## src/rtl/dp_group_sched.sv

```systemverilog
// Tile sequencer for one dp_group: streams K operand beats, drains the pipeline, hands off result.
// Optional DP_SCHED_PERF_EN adds a saturating stall_cnt output.
module dp_group_sched #(
  parameter int unsigned DW_CNT   = 16,
  parameter int unsigned PIPE_LAT = 2
) (
  input  logic              clk,
  input  logic              reset,
  input  logic              cmd_valid,
  output logic              cmd_ready,
  input  logic [DW_CNT-1:0] cmd_len,
  input  logic              op_valid,
  output logic              op_ready,
  output logic              dp_enable,
  output logic [1:0]        dp_valid,
  output logic              res_valid,
  input  logic              res_ready,
  output logic              busy,
  output logic [DW_CNT-1:0] step_cnt
`ifdef DP_SCHED_PERF_EN
  ,
  output logic [31:0]       stall_cnt
`endif
);

  typedef enum logic [1:0] {StIdle, StRun, StDrain, StDone} state_e;

  localparam logic [3:0] DrainInit = 4'(PIPE_LAT - 1);

  state_e            state_q;
  logic [DW_CNT-1:0] len_q;
  logic [DW_CNT-1:0] step_q;
  logic [3:0]        drain_q;
  logic              beat;

  always_comb begin
    // cmd_ready is masked by reset so nothing is offered while reset is held
    cmd_ready = (state_q == StIdle) & reset;
    op_ready  = (state_q == StRun);
    beat      = op_ready & op_valid;
    dp_enable = beat | (state_q == StDrain);
    dp_valid  = {beat & (step_q == '0), beat};
    res_valid = (state_q == StDone);
    busy      = (state_q != StIdle);
    step_cnt  = step_q;
  end

  always_ff @(posedge clk or negedge reset) begin
    if (!reset) begin
      state_q <= StIdle;
      len_q   <= '0;
      step_q  <= '0;
      drain_q <= '0;
    end else begin
      unique case (state_q)
        StIdle: begin
          if (cmd_valid) begin
            len_q   <= cmd_len;
            step_q  <= '0;
            state_q <= (cmd_len != '0) ? StRun : StDone;
          end
        end
        StRun: begin
          if (op_valid) begin
            step_q <= step_q + DW_CNT'(1);
            if (step_q == len_q - DW_CNT'(1)) begin
              state_q <= StDrain;
              drain_q <= DrainInit;
            end
          end
        end
        StDrain: begin
          if (drain_q == '0) begin
            state_q <= StDone;
          end else begin
            drain_q <= drain_q - 4'd1;
          end
        end
        StDone: begin
          if (res_ready) begin
            state_q <= StIdle;
          end
        end
        default: state_q <= StIdle;
      endcase
    end
  end

`ifdef DP_SCHED_PERF_EN
  logic [31:0] stall_q;
  logic        stall_evt;

  assign stall_evt = ((state_q == StRun) & ~op_valid) | ((state_q == StDone) & ~res_ready);
  assign stall_cnt = stall_q;

  always_ff @(posedge clk or negedge reset) begin
    if (!reset) begin
      stall_q <= '0;
    end else if (stall_evt && (stall_q != '1)) begin
      stall_q <= stall_q + 32'd1;
    end
  end
`endif

endmodule

```

## config.mk

```make
export PLATFORM = asap7
export DESIGN_NAME = dp_group_sched
export DESIGN_NICKNAME = d
export VERILOG_FILES = /design/src/rtl/dp_group_sched.sv
export SDC_FILE = /design/constraint.sdc
export NUM_CORES = 1
export LEC_CHECK = 0
export BUFFER_PORTS_ARGS = -buffer_cell BUFx2_ASAP7_75t_R
export CAP_MARGIN = 5
export CORE_ASPECT_RATIO = 0.7
export CORE_UTILIZATION = 60
export CORNER = WC
export DETAILED_ROUTE_END_ITERATION = 8
export HOLD_SLACK_MARGIN = 12.0
export MAX_ROUTING_LAYER = M5
export PLACE_DENSITY = 0.92
export SYNTH_ARGS = -nofsm -noshare
export SYNTH_HDL_FRONTEND = slang
export SYNTH_SLANG_ARGS = --single-unit
```

## constraint.sdc

```tcl
# times in ps, capacitances in fF
create_clock -name clk -period 1040 [get_ports clk]
set_clock_uncertainty 5 [all_clocks]
set_input_delay 104 -clock clk [delete_from_list [all_inputs] [get_ports clk]]
set_output_delay 104 -clock clk [all_outputs]
set_load 2 [all_outputs]
```

# Word level (Yosys, flattened, before mapping)
# Index checks and enable logic that the tools add are counted.
[totals]
register_bits = 38
input_bits = 21
[classes]
n_addsub = 3
eq_ne = 10
n_mux = 14
bitwise_logic = 4
reduce_logical = 11
[ops]
columns = ["op", "n"]
rows = [
  ["16-bit two-way mux", 2],
  ["16-bit one-hot mux with 2 select lines", 1],
  ["16-bit by 1-bit adder with 16-bit output (second input constant)", 1],
  ["16-bit equality test", 1],
  ["16-bit logical NOT", 1],
  ["16-bit nonzero test", 1],
  ["16-bit by 1-bit subtractor with 16-bit output (second input constant)", 1],
  ["2-bit two-way mux", 6],
  ["4-bit two-way mux", 3],
  ["2-bit one-hot mux with 4 select lines", 1],
  ["4-bit one-hot mux with 2 select lines", 1],
  ["2-bit by 1-bit != test with 1-bit output (second input constant)", 3],
  ["2-bit != test (second input constant)", 3],
  ["2-bit nonzero test", 3],
  ["5-bit AND reduction", 1],
  ["2-bit equality test (second input constant)", 2],
  ["4-bit logical NOT", 1],
  ["4-bit AND reduction", 1],
  ["4-bit by 1-bit subtractor with 4-bit output (second input constant)", 1],
  ["1-bit AND", 3],
  ["3-bit AND reduction", 1],
  ["2-bit by 1-bit equality test with 1-bit output (second input constant)", 1],
  ["2-bit logical NOT", 1],
  ["2-bit AND reduction", 1],
  ["1-bit bitwise OR", 1],
]

# Depth between registers and ports, before layout
# Gate-level depths: netlist (run 1).
[depth]
word_depth = 5
mapped_depth = 9
depth_no_buf = 7

# Worst setup path before layout (run 1)
# OpenSTA, ideal clock, no wires.
[synth_path]
path_type = "flip-flop to flip-flop"
from = "register step_q[2], in the netlist step_cnt[2]"
to = "register step_q[15], in the netlist step_cnt[15]"
setup_time_ps = 33.3
arrival_time_ps = 513.9
setup_slack_ps = 487.8
stages_incl_launch_ff = 8
path_buffers = 0
period_less_slack_ps = 552.2
cell_sequence = "DFFASRHQNx1 OR4x1 OR4x1 OR4x1 OR4x1 OR4x1 XNOR2x1 AND2x4"
[synth_between]
elab_chain_cells = 3
[synth_lines]
columns = ["element", "line", "text"]
rows = [
  ["start, declared", "32", "logic [DW_CNT-1:0] step_q;"],
  ["start signal, assigned", "65", "step_q <= step_q + DW_CNT'(1);"],
  ["16-bit by 1-bit adder with 16-bit output", "65", ""],
  ["16-bit two-way mux", "64", "if (op_valid) begin"],
  ["16-bit one-hot mux with 2 select lines", "55", "unique case (state_q)"],
]
# No other way between the ends. The select of a mux whose other input is x is not followed.
# A chain may end at the register's enable or synchronous reset.

# Worst setup path in the final report (run 1)
[layout_path]
from = "register state_q[0]"
to = "register step_q[11], in the netlist step_cnt[11]"
[layout_between]
elab_chain_cells = 3
word_cells_on_any_way = 7
[layout_lines]
columns = ["element", "line", "text"]
rows = [
  ["start, declared", "30", "state_e state_q;"],
  ["start signal, assigned", "50", "state_q <= StIdle;"],
  ["start signal, assigned", "60", "state_q <= (cmd_len != '0) ? StRun : StDone;"],
  ["start signal, assigned", "67", "state_q <= StDrain;"],
  ["2-bit by 1-bit equality test with 1-bit output / 2-bit logical NOT (equally long branches)", "55", ""],
  ["2-bit != test (no line) / 2-bit nonzero test (equally long branches)", "n/a", ""],
  ["3-bit AND reduction (no line)", "n/a", ""],
]
# Several ways; a longest one is shown, not always the timed one.

==> results_dict.tcl, run 1 <==
set metrics [dict create \
    outcome "complete, no violations" \
    synthXorXnorAreaFrac 0.0974 \
    placed_area_sq_um 43.2 \
    grt_pass1_wl_um 1300 \
    cts.htree.levels 2 \
    setup_viol_count_final 0 \
    finalHoldViolCount 0 \
    drv_slew 0 \
    cp_max_fo 33 \
    critPathRequiredTime_ps 1077 \
    start_util 0.621 \
    vdd_drop_max_mv 1.37 \
    cp_cell_sequence "AND3x1 > BUFx2 > OAI21x1 > OR2x2 > OR3x1 > OR2x2 > AOI211x1" \
    area_growth_pct 14.8 \
    final_cell_area_sq_um 43.7 \
    drc 0 \
    nNetsFinal 376 \
    ys_top_cells_by_area "DFFASRHQNx1, XNOR2x2, AND3x1, AO21x1, NOR2x1" \
    core-area_sq_um 61.2 \
    io_pins 44 \
    synth_comb_area_leader "simple AND/OR/NAND/NOR gates" \
    final_cell_mix "BUFx2, DFFASRHQNx1, TIEHIx1" \
    die-area_sq_um 99.7 \
    setup_tns_ps 0 \
    firstDrtPassIters 3 \
    cp.arrival_ps 635 \
    cp_slowest_cell "DFFASRHQNx1" \
    synthAdderAreaFrac 0 \
    ys_warn_count 1 \
    leakage_nw 427 \
    synth-compound-area-share 0.136 \
    p_total_w 0.000172 \
    crit_top_cell "OR2x2" \
    power_density_nw_per_um2 3930 \
    ys_async_sr_fraction 1.00 \
    yosys.area.top_type_share 0.379 \
    cts_sinks 38 \
    portBuffers 43 \
    yosysSeqAreaShare 0.379 \
    synth.distinct_cells 30 \
    numCtsBuffers 5 \
    ant_nets 0 \
    postCtsSetupBuffers 0 \
    die_y_um 8.66 \
    clk_latency_ps 78 \
    synth_cells 282 \
    ff2ff_path_depth 7 \
    nFillCells 330 \
    tightest_slew_ps 227 \
    hold_path_class "in -> async" \
    wl_per_cell_um 1.96 \
    cts_tree "built" \
    post_synth_and_or_nand_nor_area_fraction 0.327 \
    rsz0062_at_grt "no" \
    drv_cap 0 \
    synth_top_area_cell "DFFASRHQNx1" \
    max_stage_delay_ps 143 \
    grt.total_usage 0.128 \
    grt_pass1_vias 2584 \
    worstSetupEndpointType "flop" \
    cts-root-buf "BUFx2" \
    viasPerCell 7.33 \
    globalRoute.totalOverflow 0 \
    cp-start-kind "flop" \
    diodes 0 \
    grt_max_degree 34 \
    slew_headroom 0.291 \
    yosys_most_used_dff "DFFASRHQNx1" \
    first_iter_violations 132 \
    vias 2954 \
    dp.cells 396 \
    die_x_um 11.5 \
    gp_congestion 0.646 \
    max_freq_mhz 1670 \
    clkTransAtPathRegs_ps 53 \
    routed_wl_um 788 \
    final_cells 403 \
    clk_path_buf_depth 2 \
    fin_crit_sh 0.575 \
    mostFrequentLayoutCell "BUFx2" \
    rows 24 \
    synth_area_sq_um 38.0 \
    ys_ff_latch 38 \
    drive_above_1_share 0.285 \
    hpwl_um 622 \
    fin_crit_ps 598 \
    cts_hold_buffers 0 \
    crit_type "reg -> reg" \
    avgSynthCellArea_sq_um 0.135 \
    cts_resized 0 \
]
flip-flops by register name (all words and copies together), names as in the netlist:
register,cells
len_q,16
step_cnt,16
drain_q,4
state_q,2
report_power, final:
group / leakage, nW / switching, W / internal, W
logic: 338 / 0.0000389 / 0.0000500
registers: 82.6 / 0.0000225 / 0.0000444
clock network: 6.60 / 0.0000102 / 0.00000531
total: 427 / 0.0000717 / 0.0000996
final cells by class:
cell class                 instances  area, sq um  share of cell area
clock buffer                       7        0.510              0.0117
inverter                          25         1.09              0.0250
multi-input combinational        202         21.3               0.488
sequential                        38         14.4               0.330
tap                               48         1.40              0.0321
tie                               38         1.66              0.0381
timing repair buffer              45         3.28              0.0751
routing by layer:
| layer | global-route usage | vias up | routed length, um |
|---|---|---|---|
| M1 | - | 1083 | - |
| M2 | 0.258 | 1602 | 312 |
| M3 | 0.181 | 246 | 367 |
| M4 | 0.0307 | 23 | 97 |
| M5 | 0.0138 | 0 | 11 |
| M6 | - | 0 | 0 |
| M7 | - | - | 0 |
final timing paths:
path / from / end / slack [ps]
max: state_q[0]$_DFFE_PN0P_ / step_cnt[11]$_DFFE_PN0P_ / 442
min: reset / len_q[3]$_DFFE_PN0P_ / 29
max reg2reg: state_q[0]$_DFFE_PN0P_ / step_cnt[11]$_DFFE_PN0P_ / 442
min reg2reg: drain_q[3]$_DFFE_PN0P_ / drain_q[3]$_DFFE_PN0P_ / 83
max in group asynchronous: reset / len_q[13]$_DFFE_PN0P_ / 850
min in group clk: cmd_len[5] / len_q[5]$_DFFE_PN0P_ / 43
critical path: cells and delay by family, from the launching register on:
| kind | cells | cell delay (ps) |
|---|---|---|
| buffers and inverters | 1 | 108 |
| DFF | 1 | 143 |
| and+or+nand+nor | 4 | 209 |
| AOI/OAI and AO/OA | 2 | 83 |
cells by family (layout without fill, tap and decap cells):
group / count (synthesis) / after routing
AO/OA/AOI/OAI: 47 / 47
XOR/XNOR: 23 / 23
buffers and inverters: 41 / 77
flip-flops: 38 / 38
other: 1 / 38
AND/OR/NAND/NOR: 132 / 132
cell usage after synthesis (2+ instances only):
library cell and count:
AND2x2 10, AND3x1 23, AND4x1 11, AND5x1 7
AO21x1 23, AOI211x1 2, AOI221x1 2, AOI22x1 3
BUFx2 16, DFFASRHQNx1 38, INVx1 25, NAND2x1 22
NAND3x1 2, NOR2x1 23, OA211x2 4, OA21x2 4
OAI21x1 6, OR2x2 8, OR3x1 11, OR4x1 8
OR5x1 5, XNOR2x2 16, XOR2x2 6
through the flow:
| step | hold slack, ps | setup slack [ps] | util |
|---|---|---|---|
| 3_3_place_gp | 80.5 | 467 | 0.705 |
| 2_1_floorplan | 70.8 | 488 | - |
| 6_report | 28.8 | 442 | 0.713 |
| 5_1_grt | 26.7 | 421 | 0.713 |
| 4_1_cts | 31.0 | 446 | 0.713 |
| 3_5_place_dp | 82.9 | 452 | 0.705 |
Note: power is estimated with default switching activity, not from simulation.
==> run 2: changes to the inputs <==
--- a/config.mk
+++ b/config.mk
@@ -8,12 +8,12 @@
 export BUFFER_PORTS_ARGS = -buffer_cell BUFx2_ASAP7_75t_R
 export CAP_MARGIN = 5
 export CORE_ASPECT_RATIO = 0.7
-export CORE_UTILIZATION = 60
+export CORE_UTILIZATION = 52
 export CORNER = WC
 export DETAILED_ROUTE_END_ITERATION = 8
 export HOLD_SLACK_MARGIN = 12.0
 export MAX_ROUTING_LAYER = M5
-export PLACE_DENSITY = 0.92
+export PLACE_DENSITY = 0.85
 export SYNTH_ARGS = -nofsm -noshare
 export SYNTH_HDL_FRONTEND = slang
 export SYNTH_SLANG_ARGS = --single-unit
==> constraint.sdc (replaced) <==
# times in ps, capacitances in fF
create_clock -name clk -period 520 [get_ports clk]
set_clock_uncertainty 5 [all_clocks]
set_input_delay 52 -clock clk [delete_from_list [all_inputs] [get_ports clk]]
set_output_delay 52 -clock clk [all_outputs]
set_load 2 [all_outputs]
==> run 2 against run 1 <==
Effect of this change: fmax rose by 15%; combinational power grew to 2.7 times the previous value; register-to-register slack got worse by 440 ps; design area increased by 14%; cell count up 18%; power increased by 130%; global-route usage decreased by 0.21 points; clock power rose to 2.8 times the previous value; critical endpoint is now step_cnt[15]$_DFFE_PN0P_; largest cell class unchanged; largest power group unchanged.
==> results_dict.tcl, run 2 (synthesis gave the netlist of run 1 again) <==
set metrics [dict create \
    fin_crit_sh 0.999 \
    nFillCells 386 \
    grt_pass1_vias 2923 \
    grt.total_usage 0.126 \
    ant_nets 0 \
    power_density_nw_per_um2 7930 \
    grt_max_degree 39 \
    first_iter_violations 49 \
    critPathTopFamily "simple AND/OR/NAND/NOR gates" \
    final_cell_area_sq_um 49.6 \
    globalRoute.totalOverflow 0 \
    cp_max_fo 3 \
    cp_slowest_cell "DFFASRHQNx1" \
    mostFrequentLayoutCell "BUFx2" \
    drc 0 \
    cp.arrival_ps 570 \
    drv_slew 0 \
    max_stage_delay_ps 106 \
    worstSetupEndpointType "flop" \
    core-area_sq_um 71.3 \
    grt_pass1_wl_um 1410 \
    wl_per_cell_um 1.88 \
    hold_path_class "in -> reg" \
    fin_crit_ps 519 \
    finalHoldViolCount 0 \
    die_y_um 9.15 \
    final_cells 477 \
    leakage_nw 517 \
    viasPerCell 6.82 \
    cts_tree "built" \
    drive_above_1_share 0.412 \
    routed_wl_um 899 \
    cts.htree.levels 2 \
    die_x_um 12.2 \
    rows 26 \
    io_pins 44 \
    p_total_w 0.000393 \
    rsz0062_at_grt "yes" \
    cp_cell_sequence "OR4x1 > OR4x1 > OR4x1 > OR4x1 > OR4x1 > XNOR2x1 > AND2x4" \
    clkTransAtPathRegs_ps 59 \
    vias 3254 \
    max_freq_mhz 1930 \
    dpl_worst_slack_ps -2.68 \
    placed_area_sq_um 46.0 \
    hpwl_um 675 \
    final_cell_mix "BUFx2, DFFASRHQNx1, TIEHIx1" \
    gp_congestion 0.693 \
    whs_ps 16.2 \
    path_buf_inv 0 \
    diodes 0 \
    outcome "complete, no violations" \
    numCtsBuffers 5 \
    fin_ws_ps 0.529 \
    nNetsFinal 445 \
    setup_viol_count_final 0 \
    crit_type "reg -> reg" \
    crit_top_cell "OR4x1" \
    cp-start-kind "flop" \
    portBuffers 43 \
    clk_path_buf_depth 2 \
    firstDrtPassIters 4 \
    drv_cap 0 \
    dp.cells 435 \
    area_growth_pct 30.4 \
    slew_headroom 0.187 \
    critPathRequiredTime_ps 571 \
    die-area_sq_um 112 \
    start_util 0.534 \
    cts_sinks 38 \
    vdd_drop_max_mv 3.11 \
    tightest_slew_ps 260 \
    clk_latency_ps 82 \
    cts-root-buf "BUFx2" \
]
==> run 2: cell types whose count changed in the layout (fill, tap and decap cells not counted) <==
cell    delta
BUFx2     +61
BUFx3      +6
AND5x1     -2
AND5x2     +2
AND3x1     -1
AND3x2     +1
AND4x1     -1
AND4x2     +1
BUFx10     +1
BUFx8      +1
INVx4      +1
==> run 2: power breakdown <==
| group | switching [W] | internal (W) | leakage, nW |
|---|---|---|---|
| Clock | 0.0000235 | 0.0000199 | 13.7 |
| Combinational | 0.000112 | 0.000126 | 421 |
| Sequential | 0.0000230 | 0.0000886 | 82.6 |
==> run 2: repair_timing <==
item / 4_1_cts / 5_1_grt
setup buffers: 1 / 8
setup endpoints to repair: 4 / 6
pin swaps: 2 / 7
cloned: 0 / 0
hold endpoints to repair: 15 / 8
hold buffers: 17 / 8
gates resized for setup: 3 / 4
==> run 2: final timing paths <==
| path | from | endpoint | slack, ps | cells after the start |
|---|---|---|---|---|
| worst min register to register | drain_q[3]$_DFFE_PN0P_ | drain_q[3]$_DFFE_PN0P_ | 83 | 1 |
| min in group asynchronous | reset | step_cnt[1]$_DFFE_PN0P_ | 36 | 2 |
| worst max-delay path | step_cnt[3]$_DFFE_PN0P_ | step_cnt[15]$_DFFE_PN0P_ | 0.5 | 7 |
| worst max register to register | step_cnt[3]$_DFFE_PN0P_ | step_cnt[15]$_DFFE_PN0P_ | 0.5 | 7 |
| max in group asynchronous | reset | len_q[7]$_DFFE_PN0P_ | 413 | 2 |
| worst min-delay path | cmd_len[3] | len_q[3]$_DFFE_PN0P_ | 16 | 3 |
==> run 2: layer usage <==
layer / wire length [um] / up-vias / global-route usage
M6: 0 / 0 / -
M2: 339 / 1763 / 0.233
M1: - / 1222 / -
M5: 14 / 0 / 0.0151
M3: 433 / 240 / 0.192
M4: 112 / 29 / 0.0329
M7: 0 / - / -
==> run 2: final cells by class <==
type,instances,area (sq um),area share
flip-flops and latches,38,14.4,0.290
well taps,52,1.52,0.0306
repair buffers,114,8.40,0.169
clock buffers,7,0.744,0.0150
multi-input cells,202,21.7,0.437
tie cells,38,1.66,0.0335
clock inverters,1,0.0875,0.00176
inverters,25,1.09,0.0220
==> run 2: metrics by stage <==
stage                     utilization  TNS [ps]
final                           0.696         0
after detailed placement        0.646     -2.68
after global routing            0.696     -18.2
after floorplan                     -     -18.2
after CTS                       0.679         0
after global placement          0.646         0
==> run 2: worst register-to-register path: stages (launching register included) <==
cell and delay, ps:
DFFASRHQNx1 106, OR4x1 77, OR4x1 61, OR4x1 53
OR4x1 69, OR4x1 67, XNOR2x1 24, AND2x4 31
==> run 3: changes to the inputs <==
==> constraint.sdc (replaced) <==
# times in ps, capacitances in fF
create_clock -name clk -period 520 [get_ports clk]
set_clock_uncertainty 5 [all_clocks]
set_input_delay 156 -clock clk [delete_from_list [all_inputs] [get_ports clk]]
set_output_delay 156 -clock clk [all_outputs]
set_load 2 [all_outputs]
==> run 3 against run 2 <==
Effect of this change: the run now ends with setup timing unresolved; global-route usage is 0.31 points lower; sequential share of layout area is 0.54 points higher; non-clock buffer count is 16 lower; count of clock-buffer cells in the layout is 1 higher; die area stayed put; via count is 3.4% lower; flip-flop and latch count stayed put.
==> results_dict.tcl, run 3 (synthesis gave the netlist of run 1 again) <==
set metrics [dict create \
    outcome "finished with violations" \
    violations "setup timing" \
    die_x_um 12.2 \
    cts_tree "built" \
    cp-start-kind "flop" \
    use_m4 0.0354 \
    portBuffers 43 \
    finalHoldViolCount 0 \
    grt_pass1_vias 2829 \
    ant_nets 0 \
    rows 26 \
    max_stage_delay_ps 96 \
    whs_ps 83.9 \
    grt_pass1_wl_um 1370 \
    intPower_w 0.000235 \
    leakage_nw 515 \
    cts-root-buf "BUFx2" \
    core-area_sq_um 71.3 \
    grtUsagem3 0.182 \
    power_density_nw_per_um2 8010 \
    crit_type "reg -> out" \
    nNetsFinal 429 \
    hpwl_um 673 \
    firstDrtPassIters 3 \
    slew_headroom 0.173 \
    p_seq_frac 0.283 \
    area_growth_pct 28.1 \
    clk_path_buf_depth 2 \
    drv_cap 0 \
    final_cell_mix "BUFx2, DFFASRHQNx1, TIEHIx1" \
    max_freq_mhz 1850 \
    cts_hold_buffers 0 \
    tightest_slew_ps 265 \
    cp_cell_sequence "BUFx3 > AND4x1 > AND5x1 > AND4x1 > BUFx3" \
    use_m2 0.231 \
    vdd_drop_max_mv 3.90 \
    cp_max_fo 2 \
    grt.total_usage 0.123 \
    die-area_sq_um 112 \
    clk_latency_ps 80 \
    clkTransAtPathRegs_ps 56 \
    grt_max_degree 39 \
    mostFrequentLayoutCell "BUFx2" \
    wl_per_cell_um 1.87 \
    diodes 0 \
    drive_above_1_share 0.394 \
    multi_input_area_sq_um 21.9 \
    fin_util 0.683 \
    nFillCells 396 \
    cts.htree.levels 2 \
    swShare 0.397 \
    viasPerCell 6.82 \
    fin_crit_ps 541 \
    pwr-share-clk 0.109 \
    ff_latch_area_sq_um 14.4 \
    cp_slowest_cell "DFFASRHQNx1" \
    globalRoute.totalOverflow 0 \
    hold_path_class "reg -> reg" \
    vias 3142 \
    p_switching_w 0.000155 \
    setup_viol_count_final 2 \
    critPathRequiredTime_ps 359 \
    drc 0 \
    start_util 0.534 \
    rsz0062_at_grt "yes" \
    drv_slew 0 \
    combPwrFrac 0.608 \
    cts_sinks 38 \
    io_pins 44 \
    worstSetupEndpointType "output port" \
    cp.arrival_ps 380 \
    top_usage_layer "M2" \
    gp_congestion 0.699 \
    first_iter_violations 48 \
    fin_crit_sh 1.04 \
    routed_wl_um 862 \
    numCtsBuffers 5 \
    die_y_um 9.15 \
    fin_ws_ps -20.8 \
]
==> run 3: worst paths after layout <==
| path | start | to | slack (ps) | cells past startpoint |
|---|---|---|---|---|
| worst max-delay path | step_cnt[5]$_DFFE_PN0P_ | dp_valid[1] | -21 | 5 |
| worst min-delay path | drain_q[3]$_DFFE_PN0P_ | drain_q[3]$_DFFE_PN0P_ | 84 | 1 |
| worst max register to register | step_cnt[5]$_DFFE_PN0P_ | step_cnt[15]$_DFFE_PN0P_ | -12 | 8 |
| worst min register to register | drain_q[3]$_DFFE_PN0P_ | drain_q[3]$_DFFE_PN0P_ | 84 | 1 |
| max in group asynchronous | reset | step_cnt[0]$_DFFE_PN0P_ | 301 | 2 |
| min in group asynchronous | reset | state_q[1]$_DFFE_PN0P_ | 136 | 2 |
==> run 3: layout make-up <==
| class | instances | share of cell area |
|---|---|---|
| multi-input combinational | 202 | 0.449 |
| sequential | 38 | 0.296 |
| timing repair buffer | 98 | 0.150 |
| tie | 38 | 0.0341 |
| tap | 52 | 0.0311 |
| inverter | 25 | 0.0231 |
| clock buffer | 8 | 0.0168 |
==> run 3: metrics by stage <==
stage | area, sq um | power, W | setup WS, ps | cells | setup TNS [ps]
3_3_place_gp | 46.2 | 0.000334 | 6.29 | 437 | 0
4_1_cts | 47.7 | 0.000384 | -21.3 | 452 | -21.3
3_5_place_dp | 46.2 | 0.000337 | -0.894 | 437 | -0.894
2_1_floorplan | 39.9 | 0.000286 | -15.4 | 319 | -18.2
5_1_grt | 48.7 | 0.000403 | -32.4 | 461 | -62.9
6_report | 48.7 | 0.000390 | -20.8 | 461 | -32.3
==> run 3: worst max-delay path, delay by kind of cell, from the launching register on <==
kind          cells  cell delay, ps
flops             1              96
buf+inv           2              64
simple gates      3             142
==> run 3: power by group through the flow <==
stage	clock network [W]	logic, W	registers (W)
3_3_place_gp	0	0.000221	0.000113
3_5_place_dp	0	0.000223	0.000114
6_report	0.0000423	0.000237	0.000110
2_1_floorplan	0	0.000170	0.000116
5_1_grt	0.0000446	0.000247	0.000112
4_1_cts	0.0000425	0.000231	0.000110
==> run 3: per-layer routing <==
metal	routed length, um	vias up
M6	0	0
M1	-	1190
M7	0	-
M4	111	26
M5	15	0
M2	332	1712
M3	403	214
==> run 3: repair_timing <==
item,CTS,global route
setup buffers,7,9
setup endpoints to repair,3,7
pin swaps,4,9
resized for setup,7,4
